File: config.mk
export PLATFORM = ihp-sg13g2
export DESIGN_NAME = i2c_sync_fifo
export DESIGN_NICKNAME = d
export VERILOG_FILES = /design/src/rtl/i2c_pkg.sv /design/src/rtl/i2c_fifo_mem.sv /design/src/rtl/i2c_sync_fifo.sv
export SDC_FILE = /design/constraint.sdc
export NUM_CORES = 1
export LEC_CHECK = 0
export BUFFER_PORTS_ARGS = -buffer_cell sg13g2_buf_2
export CAP_MARGIN = 20
export CORE_AREA = 35 35 176 179
export DETAILED_ROUTE_END_ITERATION = 10
export DIE_AREA = 0 0 211 214
export HOLD_SLACK_MARGIN = 0.08
export PLACE_DENSITY_LB_ADDON = 0.15
export REMOVE_ABC_BUFFERS = 1
export SLEW_MARGIN = 40
export SYNTH_ARGS = -nofsm -noshare
export SYNTH_HDL_FRONTEND = slang
export SYNTH_SLANG_ARGS = --single-unit
File: constraint.sdc
create_clock -name i2c_core_clock_i -period 3 [get_ports i2c_core_clock_i]
set_clock_uncertainty 0.15 [all_clocks]
set_input_delay 0.9 -clock i2c_core_clock_i [delete_from_list [all_inputs] [get_ports i2c_core_clock_i]]
set_output_delay 0.9 -clock i2c_core_clock_i [all_outputs]
set_load 0.02 [all_outputs]
File: src/rtl/i2c_pkg.sv
// Shared constants for the I2C master datapath.
// Both byte FIFOs take their default sizing from here.
package i2c_pkg;

  localparam int I2C_DATA_WIDTH      = 8;
  localparam int I2C_FIFO_ADDR_WIDTH = 4;
  localparam int I2C_FIFO_DEPTH      = 2 ** I2C_FIFO_ADDR_WIDTH;
  localparam int I2C_FIFO_AFULL      = 12;

endpackage

File: src/rtl/i2c_fifo_mem.sv
// Register-array storage for the I2C byte FIFOs.
// It has one synchronous write port and one asynchronous read port. The array is not reset.
module i2c_fifo_mem
  import i2c_pkg::*;
#(
  parameter int DATA_WIDTH = I2C_DATA_WIDTH,
  parameter int ADDR_WIDTH = I2C_FIFO_ADDR_WIDTH
) (
  input  logic                  clk,
  input  logic                  wr_en,
  input  logic [ADDR_WIDTH-1:0] wr_addr,
  input  logic [DATA_WIDTH-1:0] wr_data,
  input  logic [ADDR_WIDTH-1:0] rd_addr,
  output logic [DATA_WIDTH-1:0] rd_data
);

  logic [DATA_WIDTH-1:0] mem_q [2**ADDR_WIDTH];

  always_ff @(posedge clk) begin
    if (wr_en) begin
      mem_q[wr_addr] <= wr_data;
    end
  end

  assign rd_data = mem_q[rd_addr];

endmodule

File: src/rtl/i2c_sync_fifo.sv
// First-word-fall-through byte FIFO for the I2C master.
// Occupancy is tracked in a registered count, and the full/empty flags come from that count.
module i2c_sync_fifo
  import i2c_pkg::*;
#(
  parameter int DATA_WIDTH  = I2C_DATA_WIDTH,
  parameter int ADDR_WIDTH  = I2C_FIFO_ADDR_WIDTH,
  parameter int AFULL_LEVEL = I2C_FIFO_AFULL
) (
  input  logic                  i2c_core_clock_i,
  input  logic                  reset_bit_i,
  input  logic                  clear_i,
  input  logic                  write_en_i,
  input  logic [DATA_WIDTH-1:0] write_data_i,
  input  logic                  read_en_i,
  output logic [DATA_WIDTH-1:0] read_data_o,
  output logic                  full_o,
  output logic                  empty_o,
  output logic                  almost_full_o,
  output logic [ADDR_WIDTH:0]   count_o,
  output logic                  overflow_o,
  output logic                  underflow_o
);

  localparam logic [ADDR_WIDTH:0] DEPTH_CNT = (ADDR_WIDTH+1)'(2 ** ADDR_WIDTH);
  localparam logic [ADDR_WIDTH:0] AFULL_CNT = (ADDR_WIDTH+1)'(AFULL_LEVEL);

  logic [ADDR_WIDTH:0]   wr_ptr_q, wr_ptr_d;
  logic [ADDR_WIDTH:0]   rd_ptr_q, rd_ptr_d;
  logic [ADDR_WIDTH:0]   count_q, count_d;
  logic                  overflow_q, overflow_d;
  logic                  underflow_q, underflow_d;
  logic                  push_ok, pop_ok, mem_we;
  logic [DATA_WIDTH-1:0] mem_rd_data;

  assign empty_o       = (count_q == '0);
  assign full_o        = (count_q == DEPTH_CNT);
  assign almost_full_o = (count_q >= AFULL_CNT);
  assign count_o       = count_q;
  assign overflow_o    = overflow_q;
  assign underflow_o   = underflow_q;

  // A push while full is accepted only when a pop frees a slot in the same cycle.
  assign pop_ok  = read_en_i && !empty_o;
  assign push_ok = write_en_i && (!full_o || pop_ok);
  assign mem_we  = push_ok && !clear_i;

  always_comb begin
    wr_ptr_d    = wr_ptr_q;
    rd_ptr_d    = rd_ptr_q;
    count_d     = count_q;
    overflow_d  = overflow_q;
    underflow_d = underflow_q;
    if (clear_i) begin
      wr_ptr_d    = '0;
      rd_ptr_d    = '0;
      count_d     = '0;
      overflow_d  = 1'b0;
      underflow_d = 1'b0;
    end else begin
      if (push_ok) wr_ptr_d = wr_ptr_q + 1'b1;
      if (pop_ok)  rd_ptr_d = rd_ptr_q + 1'b1;
      count_d = count_q + {{ADDR_WIDTH{1'b0}}, push_ok} - {{ADDR_WIDTH{1'b0}}, pop_ok};
      if (write_en_i && !push_ok)  overflow_d  = 1'b1;
      if (read_en_i && empty_o)    underflow_d = 1'b1;
    end
  end

  always_ff @(posedge i2c_core_clock_i or negedge reset_bit_i) begin
    if (!reset_bit_i) begin
      wr_ptr_q    <= '0;
      rd_ptr_q    <= '0;
      count_q     <= '0;
      overflow_q  <= 1'b0;
      underflow_q <= 1'b0;
    end else begin
      wr_ptr_q    <= wr_ptr_d;
      rd_ptr_q    <= rd_ptr_d;
      count_q     <= count_d;
      overflow_q  <= overflow_d;
      underflow_q <= underflow_d;
    end
  end

  i2c_fifo_mem #(
    .DATA_WIDTH (DATA_WIDTH),
    .ADDR_WIDTH (ADDR_WIDTH)
  ) u_mem (
    .clk     (i2c_core_clock_i),
    .wr_en   (mem_we),
    .wr_addr (wr_ptr_q[ADDR_WIDTH-1:0]),
    .wr_data (write_data_i),
    .rd_addr (rd_ptr_q[ADDR_WIDTH-1:0]),
    .rd_data (mem_rd_data)
  );

  assign read_data_o = empty_o ? '0 : mem_rd_data;

endmodule
==> qor.txt, run 1 <==
GRT overflow -> 0
Clk sinks -> 143
CTS H-Tree Depth -> 5
Die Wd -> 211 µm
Syn Area/Cell -> 24.79 µm²
Port Buffer Count -> 30
DRC violations left -> 0
Initial Utilization -> 0.6403
Power per cell area -> 378.8 mW/mm²
Mapped Area -> 0.01259 mm²
Post-CTS sizing -> 0
Fillers -> 696
R2R depth -> 6
Slowest cell on the critical path -> buf_1
GP Congestion -> 0.5043
Slew Limit Fails -> 0
Hold Path End -> underflow_o$_DFFE_PN0P_
Clock slew at reported path FFs -> 30 ps
Yosys reg bits -> 143
Hold_buf cts -> 0
Worst Max-Slew Pin Slew -> 536.6 ps
ANT nets after route -> 0
Final worst-path cycle share -> 0.9385
Post-synthesis cell type count -> 27
WL/cell -> 31.08 µm
Root Driver -> buf_8
DP Wirelength -> 15720 µm
Via count -> 4426
WL final -> 22130 µm
Status -> finished with violations
Final #Nets -> 712
Cell Rows -> 37
Syn-to-layout area delta -> 20.11%
Synthesis Warnings -> 1
Worst-skew pair later-pin latency -> 360 ps
CTS buffer count -> 49
Initial antenna violation count -> 0
DR pass1 iterations -> 4
Largest net degree at the start of global routing -> 17
Fin. Hold Viols -> 0
Max Root-Sink Buffers -> 3
Setup violations, final -> 0
Minimum clock period -> 2816 ps
Prevailing post-synth register cell -> dfrbpq_1
Worst hold path class -> reg2reg
Final standard cell area without fillers -> 0.01513 mm²
RSZ-0062 raised after global routing -> no
Multi-input logic area -> 0.004982 mm²
FF-to-FF setup slack -> 870 ps
Cell Chain, Critical Path -> buf_1, mux4_1, mux2_1, nor2_1, a221oi_1, buf_2
Max incr delay on CP -> 360 ps
Worst Path Max Fanout -> 8
Setup CP Type -> reg2out
Critical Path RT -> 1950 ps
Post-CTS Setup Inserts -> 0
Failing checks -> max-fanout violations
CP top delay family -> buffers and inverters
Total Neg Setup Slack -> 0 ps
Worst Path Arrival -> 1770 ps
Max-fanout violation count -> 1
Sequential Area -> 0.007005 mm²
GRT Util Overall -> 0.06609
Share of post-route cells with drive strength above 1 -> 0.1208
Largest area contributor in the netlist -> dfrbpq_1
CTS tree -> built
FF-to-FF End -> u_mem.mem_q[15][0]$_DFFE_PP_
Boundary Pins -> 31
Tap cells -> 0
Global-route wire length before repair -> 33930 µm
Bufs and invs on worst path -> 2
DR vias/cell -> 6.216
Max Cap Viol -> 0
Sequential cell area fraction in the yosys report -> 0.5563
Core area -> 0.01967 mm²
DP Area -> 0.01354 mm²
Die area -> 0.04515 mm²
Vias in the first global route -> 4625
CP endpoint kind -> primary output
Hold Crit Start -> underflow_o$_DFFE_PN0P_
Slew headroom -> 0.7860
Worst Hold Depth -> 2
Cells after synthesis -> 508
Max frequency -> 355.2 MHz
Die Y-Extent -> 214 µm
# diodes -> 0
Post-synth top area share -> 0.5563
Leakage Power -> 412.0 nW
Startpoint types -> register
First-iteration detailed-routing DRC count -> 234
Max VDD drop -> 5.695 mV
Largest cells by area after synthesis -> dfrbpq_1 (56%), mux2_1 (20%), mux4_1 (10%), buf_1 (1.6%), buf_4 (1.5%)
RR Startpoint -> count_o[2]$_DFF_PN0_
per-layer routing:
| metal | GRT usage | wire (µm) | vias to the layer above |
|---|---|---|---|
| Metal5 | 0 | 0 | - |
| Metal3 | 0.1086 | 10190 | 120 |
| Metal1 | - | - | 2246 |
| Metal4 | 0.00009636 | 751 | 0 |
| Metal2 | 0.1613 | 11190 | 2060 |
sequential cells by signal, summed over array words and instances (netlist names):
name / flops
overflow_o: 1
count_o: 5
underflow_o: 1
wr_ptr_q: 4
rd_ptr_q: 4
u_mem.mem_q: 128
worst min-delay path, cell delays in order, from the launching register on:
cell and delay, ps:
dfrbpq_1 180, a21oi_1 50, nor2_1 30
logic make-up after synthesis:
kind of cell,after synthesis,share of synthesized area
muxes,173,0.3015
DFF,143,0.5563
and+or+nand+nor,83,0.05676
buffers and inverters,67,0.04754
AOI/OAI and AO/OA,36,0.03155
xor gates and xnor gates,5,0.005763
other,1,0.0005763
through the flow:
stage	hold WS [ps]	power [mW]	utilization	cells	setup slack, ps
after CTS	138.2	5.737	0.7690	712	121.5
final	139.8	5.729	0.7690	712	184.5
after global routing	159.1	5.879	0.7690	712	58.41
after global placement	125.9	3.443	0.6884	648	573.8
after floorplan	148.6	3.304	-	576	439.5
after detailed placement	131.2	3.463	0.6884	648	515.7
power breakdown:
| group | switching (mW) | internal [mW] |
|---|---|---|
| clock network | 0.685 | 1.59 |
| logic | 0.229 | 0.295 |
| registers | 0.0804 | 2.85 |
synth_stat cells (9+ instances only):
cell type / number
o21ai_1: 11
nor2_1: 22
mux4_1: 33
buf_4: 13
dfrbpq_1: 143
buf_1: 28
mux2_1: 140
buf_2: 18
a221oi_1: 9
nand2_1: 22
a21oi_1: 12
area by class of cell:
class,instances,area share
clock buffers,49,0.09944
clock inverters,15,0.005398
inverters,8,0.002879
multi-input cells,297,0.3294
flip-flops and latches,143,0.4631
tie cells,128,0.06141
repair buffers,72,0.03838
how the worst max path moves through the flow:
stage | from | end | slack, ps | depth (start not counted)
6_report | rd_ptr_q[0]$_DFFE_PN0P_ | read_data_o[0] | 180 | 6
5_1_grt | rd_ptr_q[0]$_DFFE_PN0P_ | read_data_o[1] | 60 | 6
4_1_cts | rd_ptr_q[0]$_DFFE_PN0P_ | read_data_o[0] | 120 | 6
3_5_place_dp | rd_ptr_q[0]$_DFFE_PN0P_ | read_data_o[0] | 520 | 6
3_3_place_gp | rd_ptr_q[0]$_DFFE_PN0P_ | read_data_o[0] | 570 | 6
2_1_floorplan | rd_ptr_q[0]$_DFFE_PN0P_ | read_data_o[1] | 440 | 4
cells in the final DEF (no fill, tap or decap), drive strengths merged:
master	Yosys	final
o21ai	11	11
nor3	5	5
nand2	22	22
a21oi	16	16
mux2	140	140
or2	3	3
xnor2	5	5
buf	59	121
nand4	1	1
nor2	22	22
dfrbpq	143	143
inv	8	23
nand2b	8	8
a221oi	9	9
or3	4	4
nor4	3	3
nand3b	1	1
or4	1	1
nand3	3	3
mux4	33	33
and2	2	2
tiehi	1	128
nor2b	8	8
Note: power is estimated with default switching activity, not from simulation.
==> run 2, diff against run 1 <==
Settings changed: CORE_AREA 35 35 176 179 to 18 18 159 162, DIE_AREA 0 0 211 214 to 0 0 177 180, REMOVE_ABC_BUFFERS 1 to unset.
==> run 2 against run 1 <==
Effect of this change:
- the run still ends with max-fanout violations unresolved
- register-to-register slack gained 110 ps
- non-clock buffer count is 6 higher
- flip-flop and latch count did not move
- global-route usage rose by 3.1 points
- fmax increased by 2.1%
- core utilization increased by 0.27 points
- routed wire length up 2.7%
- largest cell class unchanged
==> qor.txt, run 2 (synthesis gave the netlist of run 1 again) <==
Startpoint types -> register
Worst Max-Slew Pin Slew -> 572.8 ps (+36.25 ps)
P_int -> 4.734 mW (about the same)
Slew Limit Fails -> 0 (unchanged)
GRT overflow -> 0 (unchanged)
Commonest non-fill, non-tap cell in the layout -> dfrbpq_1
WL final -> 22730 µm (+2.7%)
Share of post-route cells with drive strength above 1 -> 0.1267 (+0.005954)
Max frequency -> 362.6 MHz (+2.1%)
Max Cap Viol -> 0 (unchanged)
Minimum clock period -> 2758 ps (-57.31 ps)
Switching power share of the total -> 0.1733 (-0.0003184)
Max VDD drop -> 2.876 mV (-49%)
Port Buffer Count -> 30 (unchanged)
Vias in the first global route -> 4756 (+2.8%)
ANT nets after route -> 0 (unchanged)
Worst Path Max Fanout -> 8 (unchanged)
Post-CTS sizing -> 0 (unchanged)
Slew headroom -> 0.7716 (-0.01446)
Clock slew at reported path FFs -> 30 ps (about the same)
Total Neg Setup Slack -> 0 ps (unchanged)
Core area -> 0.01967 mm² (unchanged)
Slowest cell on the critical path -> mux4_1
DP Area -> 0.01359 mm² (+0.39%)
Worst-skew pair later-pin latency -> 360 ps (about the same)
Setup violations, final -> 0 (unchanged)
Cell Chain, Critical Path -> buf_1, buf_1, mux4_1, mux4_1, nor2b_1, buf_2
Clk pwr share -> 0.398 (about the same)
DRC violations left -> 0 (unchanged)
Max-fanout violation count -> 1 (unchanged)
Initial Utilization -> 0.6403 (unchanged)
Max reg flops -> 128 (unchanged)
Leakage Power -> 399.5 nW (-3.0%)
Via count -> 4466 (+0.90%)
RSZ-0062 raised after global routing -> no
Max Root-Sink Buffers -> 3 (unchanged)
CTS buffer count -> 49 (unchanged)
Cell Rows -> 37 (unchanged)
Register bank with the most flops -> u_mem.mem_q
Post-CTS Setup Inserts -> 0 (unchanged)
CTS tree -> built
Largest net degree at the start of global routing -> 17 (unchanged)
Setup CP Type -> reg2out
Status -> finished with violations
Final standard cell area without fillers -> 0.01518 mm² (+0.35%)
GP Congestion -> 0.4613 (-8.5%)
Boundary Pins -> 31 (unchanged)
Max incr delay on CP -> 300 ps (-60 ps)
Global-route wire length before repair -> 34810 µm (+2.6%)
Worst Path Arrival -> 1710 ps (-60 ps)
Final #Nets -> 718 (+0.84%)
DR pass1 iterations -> 4 (unchanged)
WL/cell -> 31.65 µm (+1.8%)
Die Wd -> 177 µm (-16%)
Seq pwr share -> 0.510 (about the same)
Initial antenna violation count -> 0 (unchanged)
Critical Path RT -> 1950 ps (about the same)
Die area -> 0.03186 mm² (-29%)
Tap cells -> 0 (unchanged)
Root Driver -> buf_8
Worst hold path class -> reg2reg
DP Wirelength -> 15550 µm (-1.1%)
Fillers -> 729 (+4.7%)
Syn-to-layout area delta -> 20.53%
Final worst-path cycle share -> 0.9194 (-0.01910)
CP endpoint kind -> primary output
DR vias/cell -> 6.220 (about the same)
NetSw -> 0.9925 mW (-0.22%)
Hold_buf cts -> 0 (unchanged)
First-iteration detailed-routing DRC count -> 199 (-15%)
Metal2 Wirelength -> 11790 µm (+5.4%)
Fin. Hold Viols -> 0 (unchanged)
Die Y-Extent -> 180 µm (-16%)
Routed wl Metal4 -> 959 µm (+28%)
GRT Util Overall -> 0.09744 (+0.03135)
Clk sinks -> 143 (unchanged)
# diodes -> 0 (unchanged)
Sequential Area -> 0.007005 mm² (unchanged)
Multi-input logic area -> 0.004982 mm² (unchanged)
Commonest cells after routing, fill and taps aside -> dfrbpq_1 (143), mux2_1 (140), tiehi (128), buf_1 (41), buf_2 (37)
Metal3 WL -> 9978 µm (-2.1%)
Power per cell area -> 377.3 mW/mm² (-0.38%)
CTS H-Tree Depth -> 5 (unchanged)
Failing checks -> max-fanout violations
Comb pwr share -> 0.091 (about the same)
==> run 2: changes by cell type in the layout (fill, tap and decap cells not counted) <==
cell	delta
buf_1	+1
buf_2	+5
==> run 2: area by class of cell <==
class                   count  area share
flip-flops and latches    143      0.4615
multi-input cells         297      0.3282
clock buffers              49     0.09909
tie cells                 128     0.06120
repair buffers             78     0.04172
clock inverters            15    0.005379
inverters                   8    0.002869
==> run 2: per-stage QoR <==
stage	hold WS, ps	setup slack (ps)	utilization	cells	power, mW
3_5_place_dp	134.3	570.2	0.6911	654	3.455
2_1_floorplan	148.5	817.7	-	635	3.322
3_3_place_gp	120.3	633.1	0.6911	654	3.435
6_report	133.7	241.8	0.7717	718	5.727
5_1_grt	168.8	112.4	0.7717	718	5.893
4_1_cts	141.6	214.3	0.7717	718	5.732
==> run 2: routing by layer <==
metal   global-route usage  vias up  part of all wire
Metal1                   -     2246                 -
Metal4            0.002346        0             0.042
Metal5                   0        -                 0
Metal2              0.2414     2104              0.52
Metal3              0.1547      116              0.44
==> run 2: power by group through the flow <==
stage	logic (mW)	registers [mW]	clock network (mW)
detailed placement	0.514	2.94	0
CTS	0.520	2.92	2.29
global placement	0.500	2.93	0
finish	0.522	2.92	2.28
floorplan	0.412	2.91	0
global route	0.562	2.94	2.39
==> run 2: worst paths after layout <==
kind	slack (ps)	depth (start not counted)	end	start
max	240	6	read_data_o[5]	rd_ptr_q[0]$_DFFE_PN0P_
min	130	2	underflow_o$_DFFE_PN0P_	underflow_o$_DFFE_PN0P_
max reg2reg	980	6	u_mem.mem_q[5][4]$_DFFE_PP_	count_o[3]$_DFF_PN0_
min reg2reg	130	2	underflow_o$_DFFE_PN0P_	underflow_o$_DFFE_PN0P_
max in group asynchronous	1720	2	rd_ptr_q[1]$_DFFE_PN0P_	reset_bit_i
min in group asynchronous	640	1	underflow_o$_DFFE_PN0P_	reset_bit_i
==> run 2: critical path, delay by kind of cell (launching register included) <==
| family | cells | cell delay (ps) |
|---|---|---|
| buffers and inverters | 3 | 600 |
| flip-flops | 1 | 170 |
| AND/OR/NAND/NOR | 1 | 80 |
| multiplexers | 2 | 500 |
==> run 3, diff against run 2 <==
Settings changed: SYNTH_HIERARCHICAL set to 1.
==> run 3 against run 2 <==
Effect of this change:
- the flow still finishes with violations (max-fanout violations)
- fmax shrank 1.5%
- clock power about the same
- first-iteration DRC count increased by 33%
- power down 2.5%
- non-clock buffer count increased by 8
- critical path type unchanged
- largest cell class unchanged
==> qor.txt, run 3 <==
Status -> finished with violations
Failing checks -> max-fanout violations
Synthesis Warnings -> 4 (+3)
Yosys reg bits -> 143 (unchanged)
Slew headroom -> 0.7814 (+0.009837)
Total Neg Setup Slack -> 0 ps (unchanged)
Register bank with the most flops -> u_mem/mem_q
Worst Max-Slew Pin Slew -> 548.1 ps (-24.67 ps)
Fin. Hold Viols -> 0 (unchanged)
Most common cell in the netlist -> dfrbpq_1
Post-CTS Setup Inserts -> 0 (unchanged)
Max reg flops -> 128 (unchanged)
Max VDD drop -> 3.825 mV (+33%)
DP Wirelength -> 14940 µm (-3.9%)
Largest area contributor in the netlist -> dfrbpq_1
Commonest cells after routing, fill and taps aside -> dfrbpq_1 (143), tiehi (128), mux2_1 (120), buf_1 (53), buf_8 (34)
Leakage Power -> 404.6 nW (+1.3%)
Vias in the first global route -> 4704 (-1.1%)
GRT Util Overall -> 0.09177 (-0.005671)
Cells after synthesis -> 494 (-2.8%)
DR vias/cell -> 6.085 (-2.2%)
Pre-CTS setup slack -> 444.8 ps (-125.4 ps)
Core area -> 0.01967 mm² (unchanged)
Die Wd -> 177 µm (unchanged)
Post-synth top area share -> 0.5564 (about the same)
CTS buffer count -> 49 (unchanged)
Setup violations, final -> 0 (unchanged)
Max Root-Sink Buffers -> 3 (unchanged)
Worst Path Max Fanout -> 8 (unchanged)
Setup crit start -> rd_ptr_q[2]$_DFFE_PN0P_
Syn Area/Cell -> 25.49 µm² (+2.8%)
Setup CP Type -> reg2out
Mapped Area -> 0.01259 mm² (about the same)
Sequential cell area fraction in the yosys report -> 0.5564 (about the same)
Final WS setup -> 199.7 ps (-42.05 ps)
Commonest non-fill, non-tap cell in the layout -> dfrbpq_1
Clk sinks -> 143 (unchanged)
# diodes -> 0 (unchanged)
Final #Nets -> 719 (+0.14%)
Placed insts -> 655 (+0.15%)
Root Driver -> buf_8
RR Startpoint -> count_o[2]$_DFF_PN0_
DR pass1 iterations -> 4 (unchanged)
Most instantiated cells after synthesis -> dfrbpq_1 (143), mux2_1 (120), mux4_1 (32)
Max-fanout violation count -> 1 (unchanged)
Boundary Pins -> 31 (unchanged)
Post-CTS sizing -> 0 (unchanged)
GRT overflow -> 0 (unchanged)
Largest net degree at the start of global routing -> 17 (unchanged)
Syn-to-layout area delta -> 20.11%
ANT nets after route -> 0 (unchanged)
CP endpoint kind -> primary output
DRC violations left -> 0 (unchanged)
Post-synthesis cell type count -> 34 (+26%)
Power per cell area -> 369.2 mW/mm² (-2.1%)
Share of post-route cells with drive strength above 1 -> 0.1349 (+0.008169)
Die area -> 0.03186 mm² (unchanged)
Prevailing post-synth register cell -> dfrbpq_1
Initial antenna violation count -> 0 (unchanged)
WL final -> 21250 µm (-6.5%)
Hold Crit Start -> underflow_o$_DFFE_PN0P_
Critical Path RT -> 1950 ps (about the same)
Hold_buf cts -> 0 (unchanged)
Via count -> 4375 (-2.0%)
Port Buffer Count -> 30 (unchanged)
First-iteration detailed-routing DRC count -> 264 (+33%)
Startpoint types -> register
Pwr Total -> 5.585 mW (-2.5%)
Cell Rows -> 37 (unchanged)
Worst Path Arrival -> 1750 ps (+40 ps)
Die Y-Extent -> 180 µm (unchanged)
Clock slew at reported path FFs -> 30 ps (about the same)
Max frequency -> 357.1 MHz (-1.5%)
RSZ-0062 raised after global routing -> no
CTS H-Tree Depth -> 5 (unchanged)
Minimum clock period -> 2800 ps (+42.05 ps)
Global-route wire length before repair -> 33030 µm (-5.1%)
Slew Limit Fails -> 0 (unchanged)
Initial Utilization -> 0.6402 (about the same)
Tap cells -> 0 (unchanged)
Largest cells by area after synthesis -> dfrbpq_1 (56%), mux2_1 (17%), mux4_1 (9.7%), buf_8 (2.6%), a22oi_1 (1.4%)
Non-Filler Instances -> 719 (+0.14%)
Fin util -> 0.7689 (-0.002767)
Final worst-path cycle share -> 0.9334 (+0.01402)
Worst hold path class -> reg2reg
WL/cell -> 29.55 µm (-6.6%)
Worst-skew pair later-pin latency -> 370 ps (about the same)
GP Congestion -> 0.4881 (+5.8%)
CTS tree -> built
Max Cap Viol -> 0 (unchanged)
run 3: cell count changes in the layout (fill, tap and decap cells not counted), moves of 8 or more:
cell      delta
mux2_1      -20
a22oi_1     +16
buf_1       +12
nand2_1     -10
a221oi_1     -8
mux2_2       +8
run 3: worst max-delay path: stages, from the launching register on:
cell,delay (ps)
dfrbpq_1,380
buf_1,280
mux4_1,290
a22oi_1,140
nand2_1,90
nor2b_1,90
buf_2,110
run 3: power breakdown:
part           total, mW  switching, mW  internal (mW)
Sequential          2.87         0.0657           2.80
Clock               2.28          0.689           1.59
Combinational      0.433          0.191          0.242
run 3: cell families (layout without fill, tap and decap cells):
kind of cell | Yosys count | count (layout) | share of synthesized area
xor+xnor | 5 | 5 | 0.005764
other cells | 1 | 128 | 0.0005764
simple gates | 86 | 86 | 0.06398
compound gates | 45 | 45 | 0.03612
mux | 160 | 160 | 0.2824
flops | 143 | 143 | 0.5564
buf+inv | 54 | 152 | 0.05476
run 3: metrics by stage:
| stage | instance area [µm²] | hold WS, ps |
|---|---|---|
| finish | 15120 | 132.5 |
| CTS | 15120 | 135.9 |
| global placement | 13540 | 122.8 |
| global route | 15120 | 150.8 |
| floorplan | 13510 | 148.5 |
| detailed placement | 13540 | 128.7 |
run 3: final cells by class:
type | instances | area, µm²
multi-input combinational | 296 | 4890
tie | 128 | 929.0
fill | 716 | 4545
clock buffer | 49 | 1504
inverter | 2 | 10.89
clock inverter | 15 | 81.65
sequential | 143 | 7005
timing repair buffer | 86 | 704.0
run 3: metal layers:
layer	global-route usage	up-vias	wire length [µm]
Metal5	0	-	0
Metal1	-	2254	-
Metal4	0.004830	0	798
Metal3	0.1403	113	9028
Metal2	0.2316	2008	11420
run 3: final timing paths:
check                                                    end  slack (ps)  cells past startpoint
worst max-delay path                          read_data_o[7]         200                      6
worst min register to register       underflow_o$_DFFE_PN0P_         130                      2
worst max register to register  u_mem/mem_q[10][3]$_DFFE_PP_        1060                      6
max in group asynchronous            wr_ptr_q[3]$_DFFE_PN0P_        1770                      2
worst min-delay path                 underflow_o$_DFFE_PN0P_         130                      2
min in group asynchronous               count_o[1]$_DFF_PN0_         630                      1
